The PDK used here is ASAP7 with modified .lib files: the timing, capacitance and power values were changed, while the .lef, .gds and wire RC files are unchanged. All results below are for the modified .lib, and differ from what the original PDK gives.

$ cat config.mk
export PLATFORM = asap7
export DESIGN_NAME = uart_rx
export DESIGN_NICKNAME = d
export VERILOG_FILES = /design/src/rtl/uart_rx.sv
export SDC_FILE = /design/constraint.sdc
export NUM_CORES = 1
export LEC_CHECK = 0
export BC_NLDM_LIB_FILES = /design/modified/asap7sc7p5t_AO_RVT_FF_nldm_211120.lib /design/modified/asap7sc7p5t_INVBUF_RVT_FF_nldm_220122.lib /design/modified/asap7sc7p5t_OA_RVT_FF_nldm_211120.lib /design/modified/asap7sc7p5t_SIMPLE_RVT_FF_nldm_211120.lib /design/modified/asap7sc7p5t_SEQ_RVT_FF_nldm_220123.lib
export CORE_ASPECT_RATIO = 1.25
export CORE_MARGIN = 1
export CORE_UTILIZATION = 62
export CORNER = BC
export DETAILED_ROUTE_END_ITERATION = 10
export DONT_BUFFER_PORTS = 1
export GPL_ROUTABILITY_DRIVEN = 0
export PLACE_DENSITY = 0.8
export SYNTH_ARGS = -nofsm -noshare
export SYNTH_HDL_FRONTEND = slang
export SYNTH_SLANG_ARGS = --single-unit
$ cat constraint.sdc
# times in ps, capacitances in fF
create_clock -name i_clk -period 180 [get_ports i_clk]
set_input_delay 36 -clock i_clk [delete_from_list [all_inputs] [get_ports i_clk]]
set_output_delay 36 -clock i_clk [all_outputs]
set_load 5 [all_outputs]
$ cat src/rtl/uart_rx.sv
// uart_rx: 8N1 UART receiver with an AXI-Stream master output.
//
// Deserialises frames made of 1 start bit, 8 data bits sent LSB first and
// 1 stop bit from the asynchronous line i_rxd. Each good byte is held in a
// single-entry output register. Framing errors and overruns are reported
// as one-cycle pulses.
//
// Ports:
//   i_clk            system clock; all logic runs on the rising edge
//   i_rst            synchronous active-high reset
//   i_rxd            asynchronous serial input; idles high
//   o_m_axis_tvalid  received byte valid
//   i_m_axis_tready  downstream accepts the byte
//   o_m_axis_tdata   received byte
//   o_rxd_busy       high whenever the FSM is not in IDLE
//   o_rxd_done       one-cycle pulse for each good frame
//   o_frame_err      one-cycle pulse when the stop bit samples low
//   o_overrun        one-cycle pulse when a good byte is dropped because the
//                    holding register is still full
//
// FSM states:
//   state    | meaning
//   IDLE     | line idle; waiting for a falling edge
//   START    | timing to the middle of the start bit to confirm it
//   RXDATA   | sampling the 8 data bits at mid-bit
//   STOP     | sampling the stop bit at mid-bit
//   BRK_WAIT | framing error seen; waiting for the line to return high
module uart_rx #(
  parameter int CLKS_PER_BIT = 16
) (
  input  logic       i_clk,
  input  logic       i_rst,
  input  logic       i_rxd,
  output logic       o_m_axis_tvalid,
  input  logic       i_m_axis_tready,
  output logic [7:0] o_m_axis_tdata,
  output logic       o_rxd_busy,
  output logic       o_rxd_done,
  output logic       o_frame_err,
  output logic       o_overrun
);

  localparam logic [7:0] BIT_LAST  = 8'(CLKS_PER_BIT - 1);
  localparam logic [7:0] HALF_LAST = 8'((CLKS_PER_BIT / 2) - 1);

  typedef enum logic [2:0] {
    IDLE     = 3'd0,
    START    = 3'd1,
    RXDATA   = 3'd2,
    STOP     = 3'd3,
    BRK_WAIT = 3'd4
  } state_t;

  state_t     r_state   = IDLE;
  logic [7:0] r_cnt     = 8'd0;
  logic [2:0] r_bit_idx = 3'd0;
  logic [7:0] r_shift   = 8'd0;
  logic       r_rxd_s1  = 1'b1;
  logic       r_rxd_s2  = 1'b1;
  logic       r_tvalid  = 1'b0;
  logic [7:0] r_tdata   = 8'd0;
  logic       r_done    = 1'b0;
  logic       r_ferr    = 1'b0;
  logic       r_ovr     = 1'b0;

  state_t     s_state;
  logic [7:0] s_cnt;
  logic [2:0] s_bit_idx;
  logic [7:0] s_shift;
  logic       s_tvalid;
  logic [7:0] s_tdata;
  logic       s_done;
  logic       s_ferr;
  logic       s_ovr;
  logic       s_good;

  always_ff @(posedge i_clk) begin
    if (i_rst) begin
      r_state   <= IDLE;
      r_cnt     <= 8'd0;
      r_bit_idx <= 3'd0;
      r_shift   <= 8'd0;
      r_rxd_s1  <= 1'b1;
      r_rxd_s2  <= 1'b1;
      r_tvalid  <= 1'b0;
      r_tdata   <= 8'd0;
      r_done    <= 1'b0;
      r_ferr    <= 1'b0;
      r_ovr     <= 1'b0;
    end else begin
      r_state   <= s_state;
      r_cnt     <= s_cnt;
      r_bit_idx <= s_bit_idx;
      r_shift   <= s_shift;
      r_rxd_s1  <= i_rxd;
      r_rxd_s2  <= r_rxd_s1;
      r_tvalid  <= s_tvalid;
      r_tdata   <= s_tdata;
      r_done    <= s_done;
      r_ferr    <= s_ferr;
      r_ovr     <= s_ovr;
    end
  end

  always_comb begin
    s_state   = r_state;
    s_cnt     = r_cnt;
    s_bit_idx = r_bit_idx;
    s_shift   = r_shift;
    s_tvalid  = r_tvalid;
    s_tdata   = r_tdata;
    s_done    = 1'b0;
    s_ferr    = 1'b0;
    s_ovr     = 1'b0;
    s_good    = 1'b0;

    case (r_state)
      IDLE: begin
        s_cnt     = 8'd0;
        s_bit_idx = 3'd0;
        if (!r_rxd_s2) s_state = START;
      end
      START: begin
        if (r_cnt == HALF_LAST) begin
          // Line back high at mid-start means a glitch, not a frame.
          s_cnt   = 8'd0;
          s_state = r_rxd_s2 ? IDLE : RXDATA;
        end else begin
          s_cnt = r_cnt + 8'd1;
        end
      end
      RXDATA: begin
        if (r_cnt == BIT_LAST) begin
          s_cnt              = 8'd0;
          s_shift[r_bit_idx] = r_rxd_s2;
          if (r_bit_idx == 3'd7) begin
            s_bit_idx = 3'd0;
            s_state   = STOP;
          end else begin
            s_bit_idx = r_bit_idx + 3'd1;
          end
        end else begin
          s_cnt = r_cnt + 8'd1;
        end
      end
      STOP: begin
        if (r_cnt == BIT_LAST) begin
          s_cnt = 8'd0;
          // Leaving at mid-stop-bit leaves half a bit to catch the next start.
          if (r_rxd_s2) begin
            s_done  = 1'b1;
            s_good  = 1'b1;
            s_state = IDLE;
          end else begin
            s_ferr  = 1'b1;
            s_state = BRK_WAIT;
          end
        end else begin
          s_cnt = r_cnt + 8'd1;
        end
      end
      BRK_WAIT: begin
        if (r_rxd_s2) s_state = IDLE;
      end
      default: begin
        s_state   = IDLE;
        s_cnt     = 8'd0;
        s_bit_idx = 3'd0;
      end
    endcase

    // Holding register: a load may coincide with the downstream accepting
    // the previous byte; otherwise a full register drops the new byte.
    if (s_good) begin
      if (!r_tvalid || i_m_axis_tready) begin
        s_tvalid = 1'b1;
        s_tdata  = r_shift;
      end else begin
        s_ovr = 1'b1;
      end
    end else if (r_tvalid && i_m_axis_tready) begin
      s_tvalid = 1'b0;
    end
  end

  assign o_m_axis_tvalid = r_tvalid;
  assign o_m_axis_tdata  = r_tdata;
  assign o_rxd_busy      = (r_state != IDLE);
  assign o_rxd_done      = r_done;
  assign o_frame_err     = r_ferr;
  assign o_overrun       = r_ovr;

endmodule

$ cat asap7_excerpts/config.mk
# Excerpt of asap7/config.mk
# The design's config.mk overrides what is set with ?=.
export DONT_USE_CELLS          = *x1p*_ASAP7* *xp*_ASAP7*
export DONT_USE_CELLS          += SDF* ICG*
export MIN_ROUTING_LAYER       ?= M2
export MIN_CLK_ROUTING_LAYER   ?= M4
export MAX_ROUTING_LAYER       ?= M7
$ cat asap7_excerpts/tech.lef
# Excerpt of asap7/lef/asap7_tech_1x_201209.lef
LAYER M2
  TYPE ROUTING ;
  DIRECTION HORIZONTAL ;
  WIDTH 0.018 ;
  PITCH 0.045 0.036 ;
END M2
LAYER M3
  TYPE ROUTING ;
  DIRECTION VERTICAL ;
  PITCH 0.036 ;
  WIDTH 0.018 ;
END M3
LAYER M4
  TYPE ROUTING ;
  DIRECTION HORIZONTAL ;
  PITCH 0.048 ;
  WIDTH 0.024 ;
END M4
LAYER M5
  TYPE ROUTING ;
  DIRECTION VERTICAL ;
  PITCH 0.048 ;
  WIDTH 0.024 ;
END M5
LAYER M6
  TYPE ROUTING ;
  DIRECTION HORIZONTAL ;
  PITCH 0.064 ;
  WIDTH 0.032 ;
END M6
LAYER M7
  TYPE ROUTING ;
  DIRECTION VERTICAL ;
  PITCH 0.064 ;
  WIDTH 0.032 ;
  TYPE ROUTING ;
  DIRECTION VERTICAL ;
END M7
# Excerpt of asap7/lef/asap7sc7p5t_28_R_1x_220121a.lef
SITE asap7sc7p5t
  CLASS CORE ;
  SIZE 0.054 BY 0.270 ;
END asap7sc7p5t
$ cat asap7_excerpts/setRC.tcl
# Excerpt of asap7/setRC.tcl
# kohm/um and fF/um, for estimates until the routed wires are extracted.
set_layer_rc -layer M2 -resistance 4.62311E-02 -capacitance 1.84542E-01
set_layer_rc -layer M3 -resistance 3.63251E-02 -capacitance 1.53955E-01
set_layer_rc -layer M4 -resistance 2.03083E-02 -capacitance 1.89434E-01
set_layer_rc -layer M5 -resistance 1.93005E-02 -capacitance 1.71593E-01
set_layer_rc -layer M6 -resistance 1.18619E-02 -capacitance 1.76146E-01
set_layer_rc -layer M7 -resistance 1.25311E-02 -capacitance 1.47030E-01
set_wire_rc -signal -resistance 3.23151E-02 -capacitance 1.73323E-01
set_wire_rc -clock -resistance 5.13971E-02 -capacitance 1.44549E-01
$ cat asap7_excerpts/modified/cells.lib
/* modified .lib: these are not the original PDK's values */
/* Excerpt of the modified library that the flow read. Cells: for some kinds of gate, the type with
   the most total area after synthesis (run 1). Some cells of the worst setup path after layout (run
   1) are included. Delay tables are given for some arcs of that path, cut to the rows and columns
   near its slews and loads. Where several tables fit an arc's edges, the slowest sets its delay;
   tables that set no delay on this path are left out. The other tables are samples, cut to their
   first index points. All files have the units and conditions of the first. Everything else is left
   out. */
/* /design/modified/asap7sc7p5t_AO_RVT_FF_nldm_211120.lib (modified) */
library (asap7sc7p5t_AO_RVT_FF_nldm_211120) {
  delay_model : table_lookup;
  capacitive_load_unit (1,ff);
  leakage_power_unit : "1pW";
  time_unit : "1ps";
  voltage_unit : "1V";
  nom_voltage : 0.77;
  lu_table_template (delay_template_7x7_x1) {
    variable_1 : input_net_transition;
    variable_2 : total_output_net_capacitance;
  }
  cell (AO21x1_ASAP7_75t_R) {
    area : 0.08748;
    leakage_power () {
      value : 63.9718;
    }
    pin (Y) {
      direction : output;
      function : "(A1 * A2) + (B)";
      max_capacitance : 46.08;
    }
    pin (A1) {
      direction : input;
      capacitance : 0.620008;
    }
    pin (A2) {
      direction : input;
      capacitance : 0.634173;
    }
    pin (B) {
      direction : input;
      capacitance : 0.634463;
    }
  }
  cell (AO221x1_ASAP7_75t_R) {
    area : 0.1458;
    pin (Y) {
      direction : output;
      function : "(A1 * A2) + (B1 * B2) + (C)";
      max_capacitance : 46.08;
      timing () {
        related_pin : "A1";
        timing_sense : positive_unate;
        timing_type : combinational;
        when : "(A2 * !B1 * !B2 * !C)";
        cell_rise (delay_template_7x7_x1) {
          index_1 ("20, 40");
          index_2 ("2.88, 5.76");
          values ( \
            "23.3994, 29.372", \
            "27.2882, 33.2647" \
          );
        }
      }
    }
    pin (A1) {
      direction : input;
      capacitance : 0.524398;
    }
    pin (A2) {
      direction : input;
      capacitance : 0.490212;
    }
    pin (B1) {
      direction : input;
      capacitance : 0.570435;
    }
    pin (B2) {
      direction : input;
      capacitance : 0.537586;
    }
    pin (C) {
      direction : input;
      capacitance : 0.534412;
    }
  }
}
/* /design/modified/asap7sc7p5t_INVBUF_RVT_FF_nldm_220122.lib (modified) */
library (asap7sc7p5t_INVBUF_RVT_FF_nldm_211120) {
  lu_table_template (delay_template_7x7_x1) {
    variable_1 : input_net_transition;
    variable_2 : total_output_net_capacitance;
  }
  cell (BUFx2_ASAP7_75t_R) {
    area : 0.0729;
    leakage_power () {
      value : 55.6663;
    }
    pin (Y) {
      direction : output;
      function : "A";
      max_capacitance : 92.16;
      timing () {
        related_pin : "A";
        timing_sense : positive_unate;
        timing_type : combinational;
        cell_rise (delay_template_7x7_x1) {
          index_1 ("5, 10, 20");
          index_2 ("1.44, 2.88");
          values ( \
            "7.31481, 8.63311", \
            "8.19375, 9.50868", \
            "9.75139, 11.0581" \
          );
        }
      }
    }
    pin (A) {
      direction : input;
      capacitance : 0.611665;
    }
  }
  cell (INVx1_ASAP7_75t_R) {
    area : 0.04374;
    leakage_power () {
      value : 24.136;
    }
    pin (Y) {
      direction : output;
      function : "!A";
      max_capacitance : 46.08;
      timing () {
        related_pin : "A";
        timing_sense : negative_unate;
        timing_type : combinational;
        cell_rise (delay_template_7x7_x1) {
          index_1 ("20, 40, 80");
          index_2 ("1.44, 2.88");
          values ( \
            "6.81721, 9.48384", \
            "9.07786, 12.65", \
            "12.2662, 17.028" \
          );
        }
      }
    }
    pin (A) {
      direction : input;
      capacitance : 0.635856;
    }
  }
}
/* /design/modified/asap7sc7p5t_OA_RVT_FF_nldm_211120.lib (modified) */
library (asap7sc7p5t_OA_RVT_FF_nldm_211120) {
  lu_table_template (delay_template_7x7_x1) {
    variable_1 : input_net_transition;
    variable_2 : total_output_net_capacitance;
  }
  power_lut_template (power_template_7x7_x1) {
    variable_1 : input_transition_time;
    variable_2 : total_output_net_capacitance;
  }
  cell (OA211x2_ASAP7_75t_R) {
    area : 0.11664;
    leakage_power () {
      value : 95.5869;
    }
    pin (Y) {
      direction : output;
      function : "(A1 * B * C) + (A2 * B * C)";
      max_capacitance : 92.16;
      timing () {
        related_pin : "A1";
        timing_sense : positive_unate;
        timing_type : combinational;
        cell_rise (delay_template_7x7_x1) {
          index_1 ("5, 10, 20");
          index_2 ("1.44, 2.88, 5.76");
          values ( \
            "14.1321, 16.2378, 19.7155", \
            "15.1685, 17.2043, 20.6988", \
            "17.1638, 19.2491, 22.7304" \
          );
        }
      }
      internal_power () {
        related_pin : "C";
        when : "(!A1 * A2 * B)";
        rise_power (power_template_7x7_x1) {
          index_1 ("5, 10");
          index_2 ("1.44, 2.88");
          values ( \
            "0.31927, 0.327616", \
            "0.316309, 0.324373" \
          );
        }
      }
    }
    pin (A1) {
      direction : input;
      capacitance : 0.530343;
    }
    pin (A2) {
      direction : input;
      capacitance : 0.559011;
    }
    pin (B) {
      direction : input;
      capacitance : 0.428277;
    }
    pin (C) {
      direction : input;
      capacitance : 0.438316;
    }
  }
}
/* /design/modified/asap7sc7p5t_SIMPLE_RVT_FF_nldm_211120.lib (modified) */
library (asap7sc7p5t_SIMPLE_RVT_FF_nldm_250407) {
  lu_table_template (delay_template_7x7) {
    variable_1 : input_net_transition;
    variable_2 : total_output_net_capacitance;
  }
  power_lut_template (power_template_7x7) {
    variable_1 : input_transition_time;
    variable_2 : total_output_net_capacitance;
  }
  cell (AND3x1_ASAP7_75t_R) {
    area : 0.08748;
    cell_leakage_power : 63.1927;
    leakage_power () {
      value : 63.1927;
    }
    pin (Y) {
      direction : output;
      function : "(A * B * C)";
      max_capacitance : 46.08;
      timing () {
        related_pin : "C";
        timing_sense : positive_unate;
        timing_type : combinational;
        cell_rise (delay_template_7x7) {
          index_1 ("5, 10, 20");
          index_2 ("0.72, 1.44, 2.88, 5.76, 11.52");
          values ( \
            "12.1654, 14.015, 17.176, 22.8554, 33.6788", \
            "12.6408, 14.4871, 17.6498, 23.3239, 34.1597", \
            "13.4918, 15.3442, 18.5155, 24.2001, 35.0337" \
          );
        }
      }
    }
    pin (A) {
      direction : input;
      capacitance : 0.679455;
    }
    pin (B) {
      direction : input;
      capacitance : 0.636945;
    }
    pin (C) {
      direction : input;
      capacitance : 0.671234;
    }
  }
  cell (NAND2x1_ASAP7_75t_R) {
    area : 0.08748;
    cell_leakage_power : 73.0228;
    leakage_power () {
      value : 73.0228;
    }
    pin (Y) {
      direction : output;
      function : "(!A) + (!B)";
      max_capacitance : 46.08;
      timing () {
        related_pin : "A";
        timing_sense : negative_unate;
        timing_type : combinational;
        cell_rise (delay_template_7x7) {
          index_1 ("5, 10, 20");
          index_2 ("0.72, 1.44, 2.88");
          values ( \
            "4.11012, 5.17132, 7.23413", \
            "4.97881, 6.04635, 8.1232", \
            "6.51598, 7.78618, 9.94492" \
          );
        }
      }
      internal_power () {
        related_pin : "B";
        rise_power (power_template_7x7) {
          index_1 ("5, 10");
          index_2 ("0.72, 1.44");
          values ( \
            "0.354819, 0.387932", \
            "0.323616, 0.352345" \
          );
        }
      }
    }
    pin (A) {
      direction : input;
      capacitance : 1.02503;
    }
    pin (B) {
      direction : input;
      capacitance : 1.02652;
    }
  }
  cell (NOR2x1_ASAP7_75t_R) {
    area : 0.08748;
    cell_leakage_power : 56.4237;
    leakage_power () {
      value : 56.4237;
    }
    pin (Y) {
      direction : output;
      function : "(!A * !B)";
      max_capacitance : 46.08;
      timing () {
        related_pin : "A";
        timing_sense : negative_unate;
        timing_type : combinational;
        cell_rise (delay_template_7x7) {
          index_1 ("5, 10, 20");
          index_2 ("0.72, 1.44, 2.88");
          values ( \
            "4.66781, 5.96741, 8.50925", \
            "5.50625, 6.84733, 9.40188", \
            "6.58643, 8.18536, 11.0239" \
          );
        }
      }
    }
    pin (A) {
      direction : input;
      capacitance : 1.20928;
    }
    pin (B) {
      direction : input;
      capacitance : 1.22565;
    }
  }
  cell (OR3x1_ASAP7_75t_R) {
    area : 0.08748;
    cell_leakage_power : 75.719;
    leakage_power () {
      value : 75.719;
    }
    pin (Y) {
      direction : output;
      function : "(A) + (B) + (C)";
      max_capacitance : 46.08;
    }
    pin (A) {
      direction : input;
      capacitance : 0.549104;
    }
    pin (B) {
      direction : input;
      capacitance : 0.515077;
    }
    pin (C) {
      direction : input;
      capacitance : 0.542865;
    }
  }
  cell (OR4x1_ASAP7_75t_R) {
    area : 0.10206;
    pin (Y) {
      direction : output;
      function : "(A) + (B) + (C) + (D)";
      max_capacitance : 46.08;
      timing () {
        related_pin : "C";
        timing_sense : positive_unate;
        timing_type : combinational;
        cell_rise (delay_template_7x7) {
          index_1 ("20, 40");
          index_2 ("0.72, 1.44");
          values ( \
            "11.609, 13.2744", \
            "14.0127, 15.6672" \
          );
        }
      }
    }
    pin (A) {
      direction : input;
      capacitance : 0.551821;
    }
    pin (B) {
      direction : input;
      capacitance : 0.515462;
    }
    pin (C) {
      direction : input;
      capacitance : 0.514361;
    }
    pin (D) {
      direction : input;
      capacitance : 0.529572;
    }
  }
  cell (XNOR2x2_ASAP7_75t_R) {
    area : 0.16038;
    cell_leakage_power : 128.123;
    leakage_power () {
      value : 128.123;
    }
    pin (Y) {
      direction : output;
      function : "(A * B) + (!A * !B)";
      max_capacitance : 92.16;
      timing () {
        related_pin : "A";
        timing_sense : non_unate;
        timing_type : combinational;
        cell_rise (delay_template_7x7) {
          index_1 ("5, 10, 20");
          index_2 ("1.44, 2.88, 5.76");
          values ( \
            "19.6985, 21.8526, 25.7198", \
            "20.7962, 22.9553, 26.8187", \
            "22.7173, 24.8737, 28.747" \
          );
        }
      }
    }
    pin (A) {
      direction : input;
      capacitance : 1.00648;
    }
    pin (B) {
      direction : input;
      capacitance : 0.943336;
    }
  }
}
/* /design/modified/asap7sc7p5t_SEQ_RVT_FF_nldm_220123.lib (modified) */
library (asap7sc7p5t_SEQ_RVT_FF_nldm_220123) {
  lu_table_template (delay_template_7x7) {
    variable_1 : input_net_transition;
    variable_2 : total_output_net_capacitance;
  }
  power_lut_template (passive_power_template_7x1) {
    variable_1 : input_transition_time;
  }
  cell (DFFHQNx1_ASAP7_75t_R) {
    area : 0.2916;
    leakage_power () {
      value : 85.8979;
    }
    pin (QN) {
      direction : output;
      function : "IQN";
      max_capacitance : 46.08;
      timing () {
        related_pin : "CLK";
        timing_sense : non_unate;
        timing_type : rising_edge;
        cell_fall (delay_template_7x7) {
          index_1 ("5, 10, 20, 40");
          index_2 ("5.76, 11.52, 23.04");
          values ( \
            "42.8617, 55.4226, 78.5914", \
            "44.1609, 56.7094, 79.892", \
            "46.4668, 59.041, 82.1989", \
            "49.7985, 62.3639, 85.5329" \
          );
        }
      }
    }
    pin (CLK) {
      direction : input;
      capacitance : 0.495909;
      internal_power () {
        when : "(!D * !QN)";
        fall_power (passive_power_template_7x1) {
          index_1 ("5, 10, 20");
          values ( \
            "1.29199, 1.28156, 1.27228" \
          );
        }
      }
    }
    pin (D) {
      direction : input;
      capacitance : 0.590282;
    }
    ff (IQN,IQNN) {
      clocked_on : "CLK";
      next_state : "!D";
    }
  }
}
Results with the modified .lib:
# Use of the excerpt's cells after synthesis (run 1)
# cell n area_um2
set synth_cell_usage {}
lappend synth_cell_usage {DFFHQNx1 36 10.498}
lappend synth_cell_usage {NAND2x1 19 1.662}
lappend synth_cell_usage {OA211x2 14 1.633}
lappend synth_cell_usage {AND3x1 16 1.400}
lappend synth_cell_usage {INVx1 32 1.400}
lappend synth_cell_usage {BUFx2 13 0.948}
lappend synth_cell_usage {AO21x1 8 0.700}
lappend synth_cell_usage {NOR2x1 8 0.700}
lappend synth_cell_usage {OR3x1 5 0.437}
lappend synth_cell_usage {OR4x1 4 0.408}
lappend synth_cell_usage {XNOR2x2 2 0.321}
lappend synth_cell_usage {AO221x1 2 0.292}
lappend synth_cell_usage {{types not in the excerpt (15)} 48 5.584}
lappend synth_cell_usage {{all cells} 207 25.982}

# Worst setup path after layout (run 1), arc by arc
# With extracted wires. A load is pins plus wire; the timer also models wire resistance, so a delay can differ from the table's value at that load.
dict set report layout_launch {
  path_type {reg-to-reg}
  launch_clock_arrival_ps 20.5
}
# cell pins edges input_wire_delay_ps in_slew_ps output_load_fF arc_delay_ps t_out_ps
set layout_arcs {}
lappend layout_arcs {DFFHQNx1 {CLK to QN} {rise to fall} 0.0 13.2 7.51 48.5 69.1}
lappend layout_arcs {INVx1 {A to Y} {fall to rise} 0.4 41.1 2.35 11.4 80.8}
lappend layout_arcs {AND3x1 {C to Y} {rise to rise} 0.2 14.4 8.15 27.8 108.7}
lappend layout_arcs {AO221x1 {A1 to Y} {rise to rise} 0.7 38.9 3.58 28.4 137.7}
lappend layout_arcs {OR4x1 {C to Y} {rise to rise} 0.3 20.1 0.88 12.0 150.0}
lappend layout_arcs {AND3x1 {C to Y} {rise to rise} 0.1 6.5 0.89 12.7 162.8}
dict set report layout_capture {
  arrival_ps 162.9
  required_ps 195.7
  setup_slack_ps 32.8
}

Results with the modified .lib:
==> impl_metrics.toml, run 1 <==
[power]
total_power_mw = 1.06
powerDensity_nw_per_um2 = 38400
peakVddDrop_mv = 19.9
leakagePower_nw = 13.1

[die]
core_area_um2 = 40.2
die_w_um = 7.79
floorplan.initialDensity_pct = 64.7
num_io_pins = 17
rows = 26
die_height_um = 9.24
die_area_um2 = 72.0

[sta]
worst_pin_slew_ps = 47.5
slew_headroom_pct = 85.2
min_period_over_period_pct = 81.8
rsz0062_at_grt = "false"
fmax_ghz = 6.79
drv_slew = 0
setup_violations = 0
hold_viol = 0
finClkSkew_ps = 1.98
holdWs_ps = 7.94
tns_ps = 0
fin_crit_ps = 147

[run]
drv_cap = 0

[clock_tree]
cts_tree = "built"
post_cts_resized = 0
cts-root-buf = "BUFx2"
cts_hold_buf = 0
cts_buffers = 5
path_clk_slew_ps = 14
postCtsSetupRepairBufs = 0
clkLatencyLatePin_ps = 21
cts.sinks = 36
clk_path_buf_depth = 2
cts.htree.levels = 2

[routing]
via_count = 1660
wire_per_inst_um = 1.53
drc = 0
drtIter0Drc = 23
ant_nets = 0
m3_length_um = 229
drt-m2-wl_um = 123
dr_wl_m4_um = 29
via_per_inst = 6.41
dr.pass1.iters = 3
finalWirelength_um = 396

[logic_synthesis]
synth_top_area_share_pct = 40.4
yosys.area_share.xor_xnor_pct = 2.47
synthCells = 207
avgSynthCellArea_um2 = 0.126
synth_comb_area_leader = "simple AND/OR/NAND/NOR gates"
ys_seq_area_share_pct = 40.4
yosys.area_share.simple_pct = 30.8
synthesis.area_um2 = 26.0
synthMostInstantiatedCell = "DFFHQNx1"
synth-compound-area-share_pct = 17.3
synth_ff_type = "DFFHQNx1"
async_flop_share_pct = 0
synth_fa_ha_area_share_pct = 0
synth_fp_nets = 211
ys_types = 27
ys_warn_count = 1
yosys.area.top_type = "DFFHQNx1"
ys_ff_latch = 36
ys_top_cells_by_area = "DFFHQNx1 (40%), NAND2x1 (6.4%), OA211x2 (6.3%)"
synth_common_cells = "DFFHQNx1 (36), INVx1 (32), NAND2x1 (19)"

[worst_setup_path]
startpoint_type = "register"
cp_slowest_cell = "DFFHQNx1"
cp.required_ps = 196
path_delay_family = "simple AND/OR/NAND/NOR gates"
slowest_delay_ps = 49
critical_path_class = "register to register"
critPathBufInv = 1
endpoint_kind = "register"
worst_path_most_repeated_cell = "AND3x1"
crit_chain = "INVx1 > AND3x1 > AO221x1 > OR4x1 > AND3x1"
critPathMaxFanout = 11
crit_arrival_ps = 163

[finish]
final_nets = 210
fin_util_pct = 68.9
layout-drive-gt1-share_pct = 25.6
num_antenna_cells = 0
fillers = 223
design_area_um2 = 27.7
area_growth_pct = 6.56

[global_routing]
grt_start_max_net_pins = 23
grt_pass1_vias = 1655
track_usage_pct = 7.41
grt_overflow = 0
grt_pass1_wl_um = 681

[run_status]
status = "complete, no violations"

[placed_design]
port_buffers = 0
hpwl_um = 306
placed_cell_area_um2 = 27.0

[hold_path]
min_path_type = "input port to register"
## cell families after synthesis
logic type | Yosys count
xor gates and xnor gates | 4
AOI/OAI and AO/OA | 39
buffers and inverters | 45
DFF | 36
and+or+nand+nor | 83
## flip-flops by register name, indices dropped and copies added (netlist names), 3 cells and up
register / count
o_m_axis_tdata: 8
r_cnt: 8
r_shift: 8
r_bit_idx: 3
r_state: 3
## area by class of cell
cell class	instances	area, µm²	area share (%)
clock inverter	1	0.0875	0.316
timing repair buffer	5	0.437	1.58
sequential	36	10.5	37.9
tap	52	1.52	5.48
inverter	32	1.40	5.06
clock buffer	7	0.612	2.21
multi-input combinational	126	13.1	47.4
## worst reg2reg max path, delay by kind of cell, from the launching register on
kind	cells	stage delay (ps)
AOI/OAI and AO/OA	1	29
buffers and inverters	1	12
DFF	1	49
and+or+nand+nor	3	53
## final timing paths
check,from,endpoint,slack [ps],cells after the start
max,r_state[1]$_SDFFE_PP0P_,r_state[1]$_SDFFE_PP0P_,33,5
max reg2reg,r_state[1]$_SDFFE_PP0P_,r_state[1]$_SDFFE_PP0P_,33,5
min,i_rst,o_m_axis_tvalid$_SDFFE_PP0P_,8,1
min reg2reg,r_rxd_s1$_SDFF_PP1_,r_rxd_s2$_SDFF_PP1_,24,1
## stage by stage
step | cells | setup slack (ps)
2_1_floorplan | 207 | 41.0
3_3_place_gp | 251 | 34.5
3_5_place_dp | 251 | 29.8
4_1_cts | 259 | 34.7
5_1_grt | 259 | 29.2
6_report | 259 | 32.8
## report_power, final
group          internal [mW]  switching, mW  leakage [nW]  total [mW]
combinational          0.135          0.118          9.42       0.253
sequential             0.579         0.0341          3.35       0.613
clock                 0.0998         0.0991         0.313       0.199
total                  0.814          0.251          13.1        1.06
## layout by cell type, fill, tap and decap left out
master / instances
XNOR2x2: 2
BUFx8: 1
NOR3x2: 1
AO221x1: 2
OR5x1: 2
AND4x2: 1
NAND3x1: 3
AO21x1: 8
XOR2x2: 2
OR4x2: 1
AND5x1: 2
AND3x1: 16
INVx1: 32
AOI21x1: 3
AND2x2: 11
NAND2x1: 19
NOR2x1: 8
BUFx2: 6
OR2x2: 4
OR3x1: 5
OA211x2: 14
INVx4: 1
AOI211x1: 3
OA21x2: 4
OR4x1: 4
AO32x1: 1
BUFx3: 5
DFFHQNx1: 36
OAI21x1: 4
AND4x1: 6
## per-layer routing
metal,vias up,share of wire [%],track usage (%)
M6,0,0,0
M1,695,-,-
M5,0,3.3,2.56
M2,881,31,13.0
M4,18,7.3,2.73
M3,66,58,17.2
M7,-,0,0
(Power assumes the default switching activity.)
==> inputs of run 2 (changes only) <==
- ABC_AREA: default -> 1
- CORE_UTILIZATION: 62 -> 57
- PLACE_DENSITY: 0.8 -> 0.78
- clock period: 180 -> 130 ps (I/O delays scaled with it)
Results with the modified .lib:
==> run 2 against run 1 <==
Clock skew rose by 0.74 ps. First-iteration DRC count up 35%. Critical path depth is 1 lower. Sequential share of layout area is 8.3 points lower.
==> impl_metrics.toml, run 2 <==
[run_status]
status = "complete, no violations"

[logic_synthesis]
ys_warn_count = 1
ys_types = 28
yosys.area.top_type = "DFFHQNx1"
synth_fp_nets = 270
synthCells = 266
ys_ff_latch = 36
ys_top_cells_by_area = "DFFHQNx1 (32%), NAND2x1 (16%), NAND3x1 (13%)"
synthesis.area_um2 = 32.5
synth_top_area_share_pct = 32.3
avgSynthCellArea_um2 = 0.122
synthMostInstantiatedCell = "NAND2x1"
ys_seq_area_share_pct = 32.3
synth_ff_type = "DFFHQNx1"
async_flop_share_pct = 0
synth_common_cells = "NAND2x1 (58), INVx1 (51), DFFHQNx1 (36)"

[global_routing]
grt_pass1_vias = 1838
track_usage_pct = 6.59
grt_start_max_net_pins = 15
grt_overflow = 0
grt_pass1_wl_um = 771

[sta]
slew_headroom_pct = 87.1
worst_pin_slew_ps = 41.3
drv_slew = 0
finClkSkew_ps = 2.72
tns_ps = 0
min_period_over_period_pct = 91.6
fin_crit_ps = 119
rsz0062_at_grt = "false"
fmax_ghz = 8.40
hold_viol = 0
setup_violations = 0

[die]
floorplan.initialDensity_pct = 59.8
die_area_um2 = 91.3
rows = 30
die_height_um = 10.4
die_w_um = 8.75
num_io_pins = 17
core_area_um2 = 54.2

[routing]
wire_per_inst_um = 1.32
m3_length_um = 255
dr_wl_m4_um = 25
finalWirelength_um = 453
ant_nets = 0
drtIter0Drc = 31
drt-m2-wl_um = 163
via_count = 1862
via_per_inst = 5.44
drc = 0
dr.pass1.iters = 3

[finish]
finalNonFillerCells = 342
fillers = 302
fin_util_pct = 65.3
num_antenna_cells = 0
final_nets = 285
final_common_cell = "NAND2x1"
area_growth_pct = 9.12
layout_common_cells = "NAND2x1 (58), INVx1 (51), DFFHQNx1 (36)"
layout-drive-gt1-share_pct = 22.3

[placed_design]
hpwl_um = 352
port_buffers = 0
dp.cells = 330

[power]
pwr-share-comb_pct = 29.2
switchingPower_mw = 0.426
leakagePower_nw = 18.5
clockPowerShare_pct = 18.2
switching_share_pct = 27.7
powerDensity_nw_per_um2 = 43400
p_int_mw = 1.11
total_power_mw = 1.54
seqPwrFrac_pct = 52.6
peakVddDrop_mv = 10.0

[clock_tree]
cts.sinks = 36
cts-root-buf = "BUFx2"
clkLatencyLatePin_ps = 22
cts.htree.levels = 2
cts_buffers = 5
path_clk_slew_ps = 14
clk_path_buf_depth = 2
post_cts_resized = 0
cts_tree = "built"

[worst_setup_path]
endpoint_kind = "output pin"
critPathMaxFanout = 2
startpoint_type = "register"
cp.required_ps = 104
cp_slowest_cell = "DFFHQNx1"
path_delay_family = "flip-flops"
crit_arrival_ps = 93
critical_path_class = "register to output pin"
crit_chain = "NAND2x2 > INVx1 > NAND2x1 > BUFx3"
critPathBufInv = 2
slowest_delay_ps = 40

[hold_path]
min_path_type = "input port to register"

[run]
drv_cap = 0
==> run 2: cell types whose count changed after synthesis, sizes merged, moves of 4 or more <==
cell,change
NAND3,+25
AND4,-7
BUF,-8
AOI21,+10
OR4,-5
AND2,-10
AND3,-12
OR3,-4
NAND2,+45
OA211,-13
INV,+36
NOR2,+16
==> run 2: worst paths after layout <==
path / from / to / slack, ps / cells after the start
min: i_rxd / r_rxd_s1$_SDFF_PP1_ / 5 / 1
min reg2reg: r_rxd_s1$_SDFF_PP1_ / r_rxd_s2$_SDFF_PP1_ / 23 / 1
max reg2reg: r_cnt[0]$_SDFFE_PP0N_ / o_m_axis_tdata[4]$_SDFFE_PP0P_ / 12 / 10
max: r_state[2]$_SDFFE_PP0P_ / o_rxd_busy / 11 / 4
==> run 2: cell type report <==
type                       count  area (µm²)  share of cell area [%]
multi-input combinational    157        18.0                    50.9
sequential                    36        10.5                    29.6
inverter                      68        3.37                    9.51
tap                           60        1.75                    4.94
timing repair buffer          13        1.08                    3.05
clock buffer                   8       0.685                    1.93
==> run 2: power by group through the flow <==
stage | sequential [mW] | combinational, mW | clock (mW)
after floorplan | 0.844 | 0.389 | 0
after global placement | 0.833 | 0.439 | 0
after detailed placement | 0.833 | 0.442 | 0
after CTS | 0.809 | 0.451 | 0.285
after global routing | 0.809 | 0.468 | 0.293
final | 0.809 | 0.449 | 0.279
==> run 2: metal layers <==
layer  vias to the layer above  track usage (%)  share of wire [%]
M1                         812                -                  -
M2                         992             12.5                 36
M3                          49             15.2                 56
M4                           9             2.03                5.5
M5                           0             1.90                2.0
M6                           0                0                  0
M7                           -                0                  0
==> run 2: worst reg2reg max path, delay by kind of cell (launching register included) <==
family	cells	stage delay (ps)
and+or+nand+nor	7	52
buffers and inverters	3	19
DFF	1	42
==> run 2: kinds of logic after synthesis <==
logic type                Yosys count  share of synthesized area, %
AOI/OAI and AO/OA                  28                          9.48
and+or+nand+nor                   125                          44.0
buffers and inverters              73                          12.1
xor gates and xnor gates            4                          2.07
DFF                                36                          32.3
==> run 2: repair_timing <==
item,CTS,global route
hold endpoints to repair,3,0
setup buffers,0,0
endpoints found under the setup margin,0,0
hold buffers,4,0
==> run 2: per-stage QoR <==
step	setup WS (ps)	instance area [µm²]	hold slack, ps
detailed placement	16.3	34.4	23.6
global placement	17.6	34.4	23.4
floorplan	13.0	32.5	23.2
global route	7.49	35.4	3.98
CTS	9.85	35.4	4.99
finish	10.9	35.4	4.95
==> inputs of run 3 (changes only) <==
- MAX_ROUTING_LAYER: default -> M5
Results with the modified .lib:
==> run 3 against run 2 <==
Power shrank 0.43%. Hold slack got worse by 3.6 ps. Wire length down 4.6%. Non-clock buffer count fell by 3. Final cell count down 0.88%. Register-to-register slack about the same. Sequential share of layout area up 0.18 points. Flip-flop and latch count is the same.
==> impl_metrics.toml, run 3 (synthesis gave the netlist of run 2 again) <==
[run_status]
status = "complete, no violations"

[routing]
via_count = 1870
drtIter0Drc = 32
dr.pass1.iters = 3
finalWirelength_um = 432
wire_per_inst_um = 1.27
ant_nets = 0
drc = 0
via_per_inst = 5.52

[worst_setup_path]
r2r_end = "o_m_axis_tdata[4]$_SDFFE_PP0P_"
startpoint_type = "register"
critical_path_class = "register to output pin"
reg2reg_from = "r_cnt[0]$_SDFFE_PP0N_"
r2r_cells = 10
crit_arrival_ps = 93
startpoint = "r_state[2]$_SDFFE_PP0P_"
rrSetupSlack_ps = 12
critPathMaxFanout = 2
cp.required_ps = 104
endpoint_kind = "output pin"

[sta]
min_period_over_period_pct = 91.4
fmax_ghz = 8.42
fin_crit_ps = 119
drv_slew = 0
setup_violations = 0
hold_viol = 0
slew_headroom_pct = 87.4
tns_ps = 0
finClkSkew_ps = 2.51
worst_pin_slew_ps = 40.3
rsz0062_at_grt = "false"

[global_routing]
grt_start_max_net_pins = 15
track_usage_pct = 8.26
grt_pass1_wl_um = 745
grt_pass1_vias = 1788
grt_overflow = 0

[run]
drv_cap = 0

[finish]
area_growth_pct = 8.45
layout-drive-gt1-share_pct = 21.5
final_common_cell = "NAND2x1"
fin_util_pct = 64.9
layout_common_cells = "NAND2x1 (58), INVx1 (51), DFFHQNx1 (36)"
num_antenna_cells = 0
final_nets = 282

[clock_tree]
cts.htree.levels = 2
path_clk_slew_ps = 14
cts-root-buf = "BUFx2"
clk_path_buf_depth = 2
post_cts_resized = 0
clkLatencyLatePin_ps = 21
cts.sinks = 36
cts_buffers = 5
cts_tree = "built"

[die]
die_area_um2 = 91.3
die_w_um = 8.75
rows = 30
core_area_um2 = 54.2
floorplan.initialDensity_pct = 59.8
die_height_um = 10.4
num_io_pins = 17

[hold_path]
whs_path_depth = 1
worstHoldStart = "i_rst"
min_path_type = "input port to register"
hold_path_end = "r_shift[4]$_SDFFE_PP0P_"

[placed_design]
hpwl_um = 344
port_buffers = 0

[power]
leakagePower_nw = 18.4
powerDensity_nw_per_um2 = 43500
peakVddDrop_mv = 10.8
==> run 3: changes by cell type in the layout (fill, tap and decap cells not counted) <==
| cell | previous run | this run |
|---|---|---|
| BUFx2 | 11 | 8 |
==> run 3: worst max-delay path by stage <==
stage                                           endpoint  slack, ps
after floorplan           o_m_axis_tdata[0]$_SDFFE_PP0P_         13
after global placement             r_cnt[7]$_SDFFE_PP0N_         17
after detailed placement           r_cnt[7]$_SDFFE_PP0N_         16
after CTS                                     o_rxd_busy         10
after global routing                          o_rxd_busy          7
final                                         o_rxd_busy         11
==> run 3: layer usage <==
metal / routed length, µm / GRT usage [%] / part of all wire [%] / vias to the layer above
M1: - / - / - / 805
M2: 161 / 12.2 / 37 / 1003
M3: 240 / 14.5 / 56 / 53
M4: 25 / 2.12 / 5.8 / 9
M5: 5 / 1.53 / 1.2 / 0
M6: 0 / - / 0 / 0
M7: 0 / - / 0 / -
==> run 3: power by group <==
part / switching [mW] / internal [mW]
registers: 0.0130 / 0.796
clock network: 0.132 / 0.147
logic: 0.276 / 0.166
total: 0.421 / 1.11
==> run 3: stage by stage <==
step | power [mW] | setup WS [ps] | std cells | instance area, µm² | hold WS [ps]
final | 1.53 | 11.2 | 339 | 35.2 | 1.34
after global routing | 1.56 | 7.46 | 339 | 35.2 | 0.312
after CTS | 1.54 | 10.1 | 339 | 35.2 | 0.0472
after detailed placement | 1.28 | 16.4 | 330 | 34.4 | 23.5
after global placement | 1.27 | 17.4 | 330 | 34.4 | 23.4
after floorplan | 1.23 | 13.0 | 266 | 32.5 | 23.2
==> run 3: worst max-delay path, stage by stage, from the launching register on <==
cell and delay, ps:
DFFHQNx1 40, NAND2x2 9, INVx1 6, NAND2x1 6, BUFx3 9
==> run 3: timing repair <==
| item | 4_1_cts | 5_1_grt |
|---|---|---|
| hold buffers | 1 | 0 |
| hold endpoints to repair | 3 | 0 |
| setup buffers | 0 | 0 |
==> run 3: final cells by class <==
class                           count  area [µm²]
Multi-Input combinational cell    157        18.0
Tap cell                           60        1.75
Sequential cell                    36        10.5
Timing Repair Buffer               10       0.860
Clock buffer                        8       0.685
Fill cell                         295        19.0
Inverter                           68        3.37
